### src/rtl/if_stage.sv
// Instruction-fetch stage with IF/ID pipeline register: one word fetch per
// instruction from a variable-latency imem, one-entry stall buffer, flush squash.
module if_stage #(
  parameter logic [31:0] NOP_INSTR = 32'h0000_0000
) (
  input  logic        clk,
  input  logic        rst,
  input  logic [31:0] pc_in,
  input  logic        halt,
  input  logic        stall,
  input  logic        flush,
  output logic        imem_req,
  output logic [31:0] imem_addr,
  input  logic        imem_ack,
  input  logic [31:0] imem_rdata,
  output logic        valid_id,
  output logic [31:0] instr_id,
  output logic [31:0] pc_if_id,
  output logic        fetch_busy,
  output logic [31:0] fetch_count
);

  typedef enum logic [1:0] {S_IDLE, S_WAIT, S_HOLD} state_e;

  state_e      state_q, state_d;
  logic        req_q, req_d;
  logic [31:0] addr_q, addr_d;
  logic        valid_q, valid_d;
  logic [31:0] instr_q, instr_d;
  logic [31:0] pc_q, pc_d;
  logic [31:0] count_q, count_d;
  logic [31:0] buf_word_q, buf_word_d;
  logic [31:0] buf_addr_q, buf_addr_d;
  logic        flush_pend_q, flush_pend_d;

  logic        kill_ack;
  logic        deliver;
  logic [31:0] dlv_word, dlv_addr;

  // A flush seen earlier in WAIT still kills the word when it finally arrives.
  assign kill_ack = flush | flush_pend_q;

  always_ff @(posedge clk) begin
    if (rst) begin
      state_q      <= S_IDLE;
      req_q        <= 1'b0;
      addr_q       <= '0;
      valid_q      <= 1'b0;
      instr_q      <= NOP_INSTR;
      pc_q         <= '0;
      count_q      <= '0;
      buf_word_q   <= '0;
      buf_addr_q   <= '0;
      flush_pend_q <= 1'b0;
    end else begin
      state_q      <= state_d;
      req_q        <= req_d;
      addr_q       <= addr_d;
      valid_q      <= valid_d;
      instr_q      <= instr_d;
      pc_q         <= pc_d;
      count_q      <= count_d;
      buf_word_q   <= buf_word_d;
      buf_addr_q   <= buf_addr_d;
      flush_pend_q <= flush_pend_d;
    end
  end

  always_comb begin
    state_d = state_q;
    unique case (state_q)
      S_IDLE: if (!halt && !flush) state_d = S_WAIT;
      S_WAIT: if (imem_ack) begin
        if (kill_ack)   state_d = S_IDLE;
        else if (stall) state_d = S_HOLD;
        else            state_d = S_IDLE;
      end
      S_HOLD: if (flush || !stall) state_d = S_IDLE;
      default:          state_d = S_IDLE;
    endcase
  end

  always_comb begin
    req_d        = req_q;
    addr_d       = addr_q;
    buf_word_d   = buf_word_q;
    buf_addr_d   = buf_addr_q;
    flush_pend_d = flush_pend_q;
    deliver      = 1'b0;
    dlv_word     = imem_rdata;
    dlv_addr     = addr_q;
    unique case (state_q)
      S_IDLE: if (!halt && !flush) begin
        req_d  = 1'b1;
        addr_d = pc_in;
      end
      S_WAIT: begin
        if (imem_ack) begin
          req_d        = 1'b0;
          flush_pend_d = 1'b0;
          if (!kill_ack) begin
            if (stall) begin
              buf_word_d = imem_rdata;
              buf_addr_d = addr_q;
            end else begin
              deliver = 1'b1;
            end
          end
        end else if (flush) begin
          flush_pend_d = 1'b1;
        end
      end
      S_HOLD: if (!flush && !stall) begin
        deliver  = 1'b1;
        dlv_word = buf_word_q;
        dlv_addr = buf_addr_q;
      end
      default: ;
    endcase

    // IF/ID priority: flush > stall > deliver > bubble
    valid_d = 1'b0;
    instr_d = NOP_INSTR;
    pc_d    = pc_q;
    count_d = count_q;
    if (!flush) begin
      if (stall) begin
        valid_d = valid_q;
        instr_d = instr_q;
      end else if (deliver) begin
        valid_d = 1'b1;
        instr_d = dlv_word;
        pc_d    = dlv_addr;
        count_d = count_q + 32'd1;
      end
    end
  end

  assign imem_req    = req_q;
  assign imem_addr   = addr_q;
  assign valid_id    = valid_q;
  assign instr_id    = instr_q;
  assign pc_if_id    = pc_q;
  assign fetch_count = count_q;
  assign fetch_busy  = (state_q != S_IDLE);

endmodule

### config.mk
export PLATFORM = asap7
export DESIGN_NAME = if_stage
export DESIGN_NICKNAME = d
export VERILOG_FILES = /design/src/rtl/if_stage.sv
export SDC_FILE = /design/constraint.sdc
export NUM_CORES = 1
export LEC_CHECK = 0
export BUFFER_PORTS_ARGS = -buffer_cell BUFx2_ASAP7_75t_R
export CORE_UTILIZATION = 35
export CORNER = WC
export CTS_BUF_LIST = BUFx4_ASAP7_75t_R BUFx8_ASAP7_75t_R
export DETAILED_ROUTE_END_ITERATION = 6
export GPL_TIMING_DRIVEN = 0
export PLACE_DENSITY_LB_ADDON = 0.1
export SLEW_MARGIN = 20
export SYNTH_ARGS = -nofsm -noshare
export SYNTH_HDL_FRONTEND = slang
export SYNTH_SLANG_ARGS = --single-unit
### constraint.sdc
# times in ps, capacitances in fF
create_clock -name clk -period 530 [get_ports clk]
set_clock_uncertainty 10 [all_clocks]
set_input_delay 53 -clock clk [delete_from_list [all_inputs] [get_ports clk]]
set_output_delay 53 -clock clk [all_outputs]
set_load 2 [all_outputs]
### Word level (Yosys, flattened, before mapping)

Index checks and enable logic that the tools add are counted.

| storage, ports and cells | value |
|---|---|
| input port bits | 70 |
| memories | 0 |
| bits in read-only memories | 0 |
| flip-flop bits (word level) | 197 |
| logic and storage cells | 59 |
| latch bits | 0 |
| RAM bits | 0 |
| output and inout port bits | 131 |

| operators by class | value |
|---|---|
| reduce and logical (&&, ||, !) cells | 17 |
| multiply operators | 0 |
| bitwise operators | 4 |
| equal/unequal tests | 5 |
| multiplexer cells | 22 |
| divide/modulo/power cells | 0 |
| shifts and indexed selects | 0 |
| $add $sub $neg | 1 |
| $lt $le $gt $ge | 0 |

Operators with widths:

| kind | count |
|---|---|
| 2-to-1 mux 32 bit | 5 |
| adder 32 x 1 -> 32 bit (second input constant) | 1 |
| 2-to-1 mux 2 bit | 5 |
| 2-to-1 mux 1 bit | 9 |
| AND reduction 3 bit | 3 |
| != test 2 bit (second input constant) | 3 |
| one-hot mux 2 bit (3 select lines) | 1 |
| nonzero test 2 bit | 3 |
| one-hot mux 1 bit (2 select lines) | 2 |
| AND reduction 2 bit | 2 |
| AND reduction 4 bit | 1 |
| zero test 1 bit | 3 |
| inverter 1 bit | 3 |
| equality test 2 x 1 -> 1 bit (second input constant) | 1 |
| equality test 2 bit (second input constant) | 1 |
| logical AND 1 bit | 2 |
| zero test 2 bit | 1 |
| OR reduction 2 bit | 1 |
| logical OR 1 bit | 1 |
| bitwise OR 1 bit | 1 |

### Logic depth before layout (Yosys ltp)

Gate-level depths: netlist of the first run.

| logic depth | value |
|---|---|
| depth in word-level cells | 5 |
| gate-level depth with buffers | 8 |
| mapped depth without buffers | 5 |

### Worst setup path before layout of the first run

OpenSTA, ideal clock, no wires.

| timing path | value |
|---|---|
| path type | reg-to-reg |
| start point | register state_q[0] |
| end point | register buf_addr_q[10] |
| clock period less this slack | 440.5 ps |
| path slack | 89.5 ps |
| required time | 492.4 ps |
| stages on the path, launching flop included | 9 |
| library setup time | 27.6 ps |
| buffers on the path | 3 |
| arrival time | 403.0 ps |
| cell sequence | DFFHQNx1 > INVx1 > AND5x1 > NAND2x1 > BUFx3 > BUFx2 > NAND2x1 > OA211x2 > BUFx2 |

| between the ends | value |
|---|---|
| cells in the longest elaborated chain, start to end | 2 |

Ends and longest elaborated chain:

| what | line | source |
|---|---|---|
| start, declared | 25 | `state_e state_q, state_d;` |
| start signal, assigned | 56 | `state_q <= state_d;` |
| equality test 2 x 1 -> 1 bit | 92 | `unique case (state_q)` |
| AND reduction 4 bit (no source line) | -- |  |
| end signal, assigned | 64 | `buf_addr_q <= buf_addr_d;` |
| end, declared | 33 | `logic [31:0] buf_addr_q, buf_addr_d;` |

Every way passes these cells.
A chain may end at the register's enable or synchronous reset.

### Worst setup path in the final report of the first run

| timing path | value |
|---|---|
| start point | register state_q[1] |
| end point | register instr_q[4] (netlist: instr_id[4]) |

| between the ends | value |
|---|---|
| cells in the longest elaborated chain, start to end | 3 |
| elaborated cells on any way between the ends | 5 |
| those cells by class | eq/ne: 2; mux: 3 |

Ends and longest elaborated chain:

| what | line | source |
|---|---|---|
| equality test 2 bit or equality test 2 x 1 -> 1 bit (tied branches) | 92 |  |
| one-hot mux 1 bit (2 select lines) or 2-to-1 mux 32 bit (tied branches) | 92 |  |
| 2-to-1 mux 32 bit (*) | 130 | `end else if (deliver) begin` |
| end signal, assigned | 60 | `instr_q <= instr_d;` |
| end, declared | 29 | `logic [31:0] instr_q, instr_d;` |

Mark *: on every way between the ends. The rest lies on a longest branch, timed or not.

==> results of run 1 <==
cells in the mapped netlist (9+ instances only):
master / number / share of area (%)
OA21x2: 36 / 2.7
AND2x2: 9 / 0.59
INVx1: 174 / 5.7
AO21x1: 15 / 0.98
AND5x1: 11 / 0.95
AOI21x1: 9 / 0.78
DFFHQNx1: 197 / 43
OR4x1: 17 / 1.3
AND3x1: 15 / 0.98
BUFx2: 163 / 8.8
OA222x2: 32 / 4.2
NAND2x1: 100 / 6.5
OA211x2: 98 / 8.5
OR2x2: 12 / 0.78
NOR2x1: 76 / 4.9
OR3x1: 25 / 1.6
OA22x2: 26 / 2.8
routing by layer:
| metal | share of wire (%) | routed length [µm] | up-vias |
|---|---|---|---|
| M3 | 47 | 1690 | 483 |
| M7 | 0 | 0 | - |
| M1 | - | - | 4111 |
| M5 | 2.7 | 98 | 0 |
| M4 | 8.4 | 303 | 123 |
| M6 | 0 | 0 | 0 |
| M2 | 42 | 1530 | 5684 |
sequential cells by signal, summed over array words and instances (netlist names):
name	count
pc_if_id	32
imem_req	1
state_q	2
instr_id	32
fetch_count	32
valid_id	1
imem_addr	32
buf_addr_q	32
buf_word_q	32
flush_pend_q	1
worst register-to-register path: cells and delay by family, from the launching register on:
family / cells / stage delay (ps)
DFF: 1 / 107
and+or+nand+nor: 2 / 85
buffers and inverters: 4 / 213
AOI/OAI and AO/OA: 1 / 60
logic make-up (layout without fill, tap and decap cells):
family	Yosys count	count (layout)	share of synthesized area [%]
AOI/OAI and AO/OA	240	240	22.9
buffers and inverters	345	678	15.1
DFF	197	197	42.7
and+or+nand+nor	277	277	18.8
xor gates and xnor gates	4	4	0.477
metrics by stage:
step                worst slack, ps  total power [mW]  std cells  area (µm²)  hold WS [ps]
floorplan                      89.5             0.414       1063         134          45.9
global placement               18.4             0.437       1407         153          68.5
detailed placement             16.6             0.437       1407         153          68.5
CTS                            10.2             0.670       1535         165        0.0689
global route                   8.47             0.684       1540         165         0.150
finish                         31.0             0.665       1540         165          9.31
report_power, final:
group          switching, mW  internal [mW]
registers            0.00566          0.355
clock network          0.127          0.106
logic                 0.0337         0.0361
area by class of cell:
class	instances	share of cell area (%)
Clock inverter	11	0.680
Tap cell	144	2.54
Timing Repair Buffer	301	13.3
Multi-Input combinational cell	521	34.3
Inverter	175	4.64
Sequential cell	197	34.8
Clock buffer	21	2.09
Buffer	170	7.67
worst paths after layout:
check,from,endpoint,slack (ps),cells past startpoint
max,state_q[1],instr_id[4],31,7
min,imem_rdata[29],instr_id[29],9,5
max reg2reg,state_q[1],instr_id[4],31,7
min reg2reg,pc_if_id[28],pc_if_id[28],68,1
what timing repair did:
| action | 4_1_cts | 5_1_grt |
|---|---|---|
| gates resized for setup | 0 | 1 |
| hold endpoints to repair | 101 | 5 |
| endpoints found under the setup margin | 0 | 20 |
| hold buffers | 96 | 5 |
==> results.sh, run 1 <==
export IMPL_worstPathArrival_ps=587
export IMPL_setup_viol=0
export IMPL_final_max_slew_violation_count=0
export IMPL_final_common_cell="BUFx2"
export IMPL_num_rows=72
export IMPL_h_tree_depth=4
export IMPL_min_period_ps=499
export IMPL_multiInputGateArea_um2=56.7
export IMPL_cts_path_max_buffers=2
export IMPL_worst_slew_pin_transition_ps=112
export IMPL_use_m4_pct=3.70
export IMPL_busiest_layer="M2"
export IMPL_n_antenna_cell=0
export IMPL_drt_iter0_drc=168
export IMPL_cp_cell_sequence="INVx1 -> OR5x1 -> BUFx2 -> BUFx2 -> BUFx2 -> OA222x2 -> NOR2x1"
export IMPL_grt_start_max_net_pins=17
export IMPL_rsz0062_at_grt="no"
export IMPL_slowest_stage="DFFHQNx1"
export IMPL_core_um2=380
export IMPL_wl_um=3620
export IMPL_critPathMaxFanout=10
export IMPL_drv_cap=0
export IMPL_vias_per_cell=6.75
export IMPL_end_kind="flop"
export IMPL_cts_clk_slew_worst_paths_ps=30
export IMPL_first_pass_iters=4
export IMPL_grt_pass1_wl_um=5410
export IMPL_p_leak_nw=2320
export IMPL_postLayoutCoreUtil_pct=43.5
export IMPL_worst_path_buf_inv=4
export IMPL_ys_seq_area_share_pct=42.7
export IMPL_cts_tree="done"
export IMPL_p_per_area_mw_per_mm2=4030
export IMPL_vias=10400
export IMPL_synthArstFlopShare_pct=0
export IMPL_grt_pass1_vias=9864
export IMPL_slew_headroom_pct=65.1
export IMPL_status="complete, no violations"
export IMPL_ys_warn_count=1
export IMPL_grt_overflow_total=0
export IMPL_start_util_pct=35.4
export IMPL_fill_cells=2079
export IMPL_hp_class="primary input to flop"
export IMPL_post_cts_setup_buffers=0
export IMPL_critPathMaxStageDelay_ps=107
export IMPL_grt_util_m2_pct=22.0
export IMPL_routabilityCongestion=0.558
export IMPL_hpwl_um=2590
export IMPL_worstSetupStartpointType="flop"
export IMPL_cp_data_required_time_ps=618
export IMPL_register_area_um2=57.4
export IMPL_root_buffer="BUFx4"
export IMPL_fmax_ghz=2.00
export IMPL_numPortBuffers=200
export IMPL_drt_antenna_violating_nets=0
export IMPL_hold_viol=0
export IMPL_clock_sinks=197
export IMPL_dieHeight_um=21.6
export IMPL_die_area_um2=466
export IMPL_die_w_um=21.6
export IMPL_ys_seq_elements=197
export IMPL_syn_num_nets=1133
export IMPL_route_detailed_wl_per_inst_um=2.35
export IMPL_peakVddDrop_mv=1.53
export IMPL_numCtsBuffers=17
export IMPL_synth_ff_type="DFFHQNx1"
export IMPL_setup_tns_final_ps=0
export IMPL_grt_use_total_pct=9.44
export IMPL_nNetsFinal=1453
export IMPL_syn_cell_area_um2=134
export IMPL_synth_cells=1063
export IMPL_ys_types=30
export IMPL_syn_avg_cell_area_um2=0.126
export IMPL_m3_usage_pct=18.4
export IMPL_drive_gt1_share_pct=52.4
export IMPL_cp_top_family="buffers and inverters"
export IMPL_drc=0
export IMPL_cp_common_cell="BUFx2"
export IMPL_crit_type="flop to flop"
export IMPL_boundaryPins=201
export IMPL_syn2layout_area_growth_pct=22.9
export IMPL_clock_latency_ps=124
export IMPL_post_route_period_util_pct=94.1
export IMPL_layout_common_cells="BUFx2, DFFHQNx1, INVx1, NAND2x1, OA211x2"
(Power assumes the default switching activity.)
==> inputs of run 2 (changes only) <==
--- a/config.mk
+++ b/config.mk
@@ -8,7 +8,6 @@
 export BUFFER_PORTS_ARGS = -buffer_cell BUFx2_ASAP7_75t_R
 export CORE_UTILIZATION = 35
 export CORNER = WC
-export CTS_BUF_LIST = BUFx4_ASAP7_75t_R BUFx8_ASAP7_75t_R
 export DETAILED_ROUTE_END_ITERATION = 6
 export GPL_TIMING_DRIVEN = 0
 export PLACE_DENSITY_LB_ADDON = 0.1
==> run 2 against run 1 <==
Against the previous run: cell area rose by 0.83%; core utilization is 0.36 points higher; clock-buffer cell count up 4; via count is 0.12% lower; combinational power is 0.7% higher; sequential power is essentially flat; worst hold slack gained 1.8 ps; non-clock buffer count grew 4; worst setup slack gained 1.2 ps; critical endpoint unchanged; largest power group unchanged; highest routed layer unchanged.
==> results.sh, run 2 (same netlist as run 1, synthesis figures left out) <==
export IMPL_status="complete, no violations"
export IMPL_dp_slack_ps=16.6
export IMPL_root_buffer="BUFx4"
export IMPL_boundaryPins=201
export IMPL_wl_um=3640
export IMPL_fmax_ghz=2.01
export IMPL_end_kind="flop"
export IMPL_worst_path_buf_inv=4
export IMPL_layout_common_cells="BUFx2, DFFHQNx1, INVx1, NAND2x1, OA211x2"
export IMPL_dr_wl_m4_um=297
export IMPL_cts_tree="done"
export IMPL_cp_top_family="buffers and inverters"
export IMPL_clock_sinks=197
export IMPL_core_um2=380
export IMPL_n_antenna_cell=0
export IMPL_num_rows=72
export IMPL_clockPowerShare_pct=39.5
export IMPL_setup_slack_ps=32.2
export IMPL_worstPathArrival_ps=594
export IMPL_topRoutingLayerUsed="M5"
export IMPL_drt_iter0_drc=154
export IMPL_post_cts_setup_buffers=0
export IMPL_grt_overflow_total=0
export IMPL_combinationalPowerShare_pct=10.0
export IMPL_nNetsFinal=1457
export IMPL_critPathMaxFanout=10
export IMPL_p_sw_share_pct=23.8
export IMPL_rsz0062_at_grt="no"
export IMPL_register_area_um2=57.4
export IMPL_p_seq_share_pct=50.5
export IMPL_route_detailed_wl_per_inst_um=2.36
export IMPL_vias_per_cell=6.73
export IMPL_die_w_um=21.6
export IMPL_drive_gt1_share_pct=52.5
export IMPL_worst_slew_pin_transition_ps=112
export IMPL_cts_clk_slew_worst_paths_ps=29
export IMPL_die_area_um2=466
export IMPL_slowest_stage="DFFHQNx1"
export IMPL_hold_viol=0
export IMPL_setup_viol=0
export IMPL_start_util_pct=35.4
export IMPL_fill_cells=2074
export IMPL_numPortBuffers=200
export IMPL_cp_common_cell="BUFx2"
export IMPL_routabilityCongestion=0.558
export IMPL_drc=0
export IMPL_p_leak_nw=2350
export IMPL_cp_data_required_time_ps=627
export IMPL_peakVddDrop_mv=1.64
export IMPL_hp_class="primary input to flop"
export IMPL_drt_antenna_violating_nets=0
export IMPL_vias=10400
export IMPL_h_tree_depth=4
export IMPL_hpwl_um=2590
export IMPL_critPathMaxStageDelay_ps=106
export IMPL_grt_use_total_pct=9.50
export IMPL_p_per_area_mw_per_mm2=4300
export IMPL_worstSetupStartpointType="flop"
export IMPL_drv_cap=0
export IMPL_slew_headroom_pct=64.9
export IMPL_setup_tns_final_ps=0
export IMPL_final_max_slew_violation_count=0
export IMPL_grt_pass1_wl_um=5440
export IMPL_crit_type="flop to flop"
export IMPL_cp_cell_sequence="INVx1 -> OR5x1 -> BUFx2 -> BUFx2 -> BUFx2 -> OA222x2 -> NOR2x1"
export IMPL_first_pass_iters=4
export IMPL_min_period_ps=498
export IMPL_power_switching_mw=0.171
export IMPL_clock_latency_ps=133
export IMPL_grt_pass1_vias=9900
export IMPL_syn2layout_area_growth_pct=23.9
export IMPL_m3_length_um=1700
export IMPL_numCtsBuffers=17
export IMPL_p_int_mw=0.544
export IMPL_multiInputGateArea_um2=56.7
export IMPL_cts_path_max_buffers=2
export IMPL_post_route_period_util_pct=93.9
export IMPL_dieHeight_um=21.6
export IMPL_final_common_cell="BUFx2"
export IMPL_grt_start_max_net_pins=17
export IMPL_m2Wirelength_um=1540
run 2: area by class of cell:
class | count | area share (%)
Inverter | 175 | 4.61
Timing Repair Buffer | 305 | 13.4
Buffer | 170 | 7.61
Sequential cell | 197 | 34.5
Clock buffer | 25 | 2.88
Tap cell | 144 | 2.52
Multi-Input combinational cell | 521 | 34.0
Clock inverter | 7 | 0.517
run 2: worst min-delay path, delay by kind of cell:
kind | cells | cell delay [ps]
compound gates | 1 | 45
buf+inv | 3 | 78
run 2: metrics by stage:
step                      total power [mW]  utilization, %  hold slack, ps  instance area [µm²]  std cells
after global placement               0.437            40.3            68.5                  153       1407
after detailed placement             0.437            40.3            68.5                  153       1407
final                                0.717            43.8            11.1                  167       1544
after global routing                 0.737            43.8           0.532                  167       1544
after floorplan                      0.414               -            45.9                  134       1063
after CTS                            0.722            43.8            1.98                  166       1541
run 2: power groups by stage:
stage	combinational, mW	clock (mW)	sequential [mW]
after floorplan	0.0406	0	0.374
after global placement	0.0621	0	0.374
after detailed placement	0.0621	0	0.374
after CTS	0.0727	0.288	0.362
after global routing	0.0764	0.298	0.362
final	0.0720	0.283	0.362
run 2: final timing paths:
check	endpoint	start	depth (start not counted)	slack [ps]
min	imem_addr[21]	pc_in[21]	4	11
max	instr_id[4]	state_q[1]	7	32
min reg2reg	pc_if_id[28]	pc_if_id[28]	1	68
max reg2reg	instr_id[4]	state_q[1]	7	32
run 2: layer usage:
metal	GRT usage (%)	vias to the layer above
M3	18.5	480
M1	-	4119
M4	3.65	129
M7	0	-
M2	22.1	5661
M6	0	0
M5	2.14	0
run 2: timing repair:
action	in CTS	in global routing
hold endpoints to repair	101	4
hold buffers	102	3
resized for setup	0	1
setup endpoints to repair	0	20
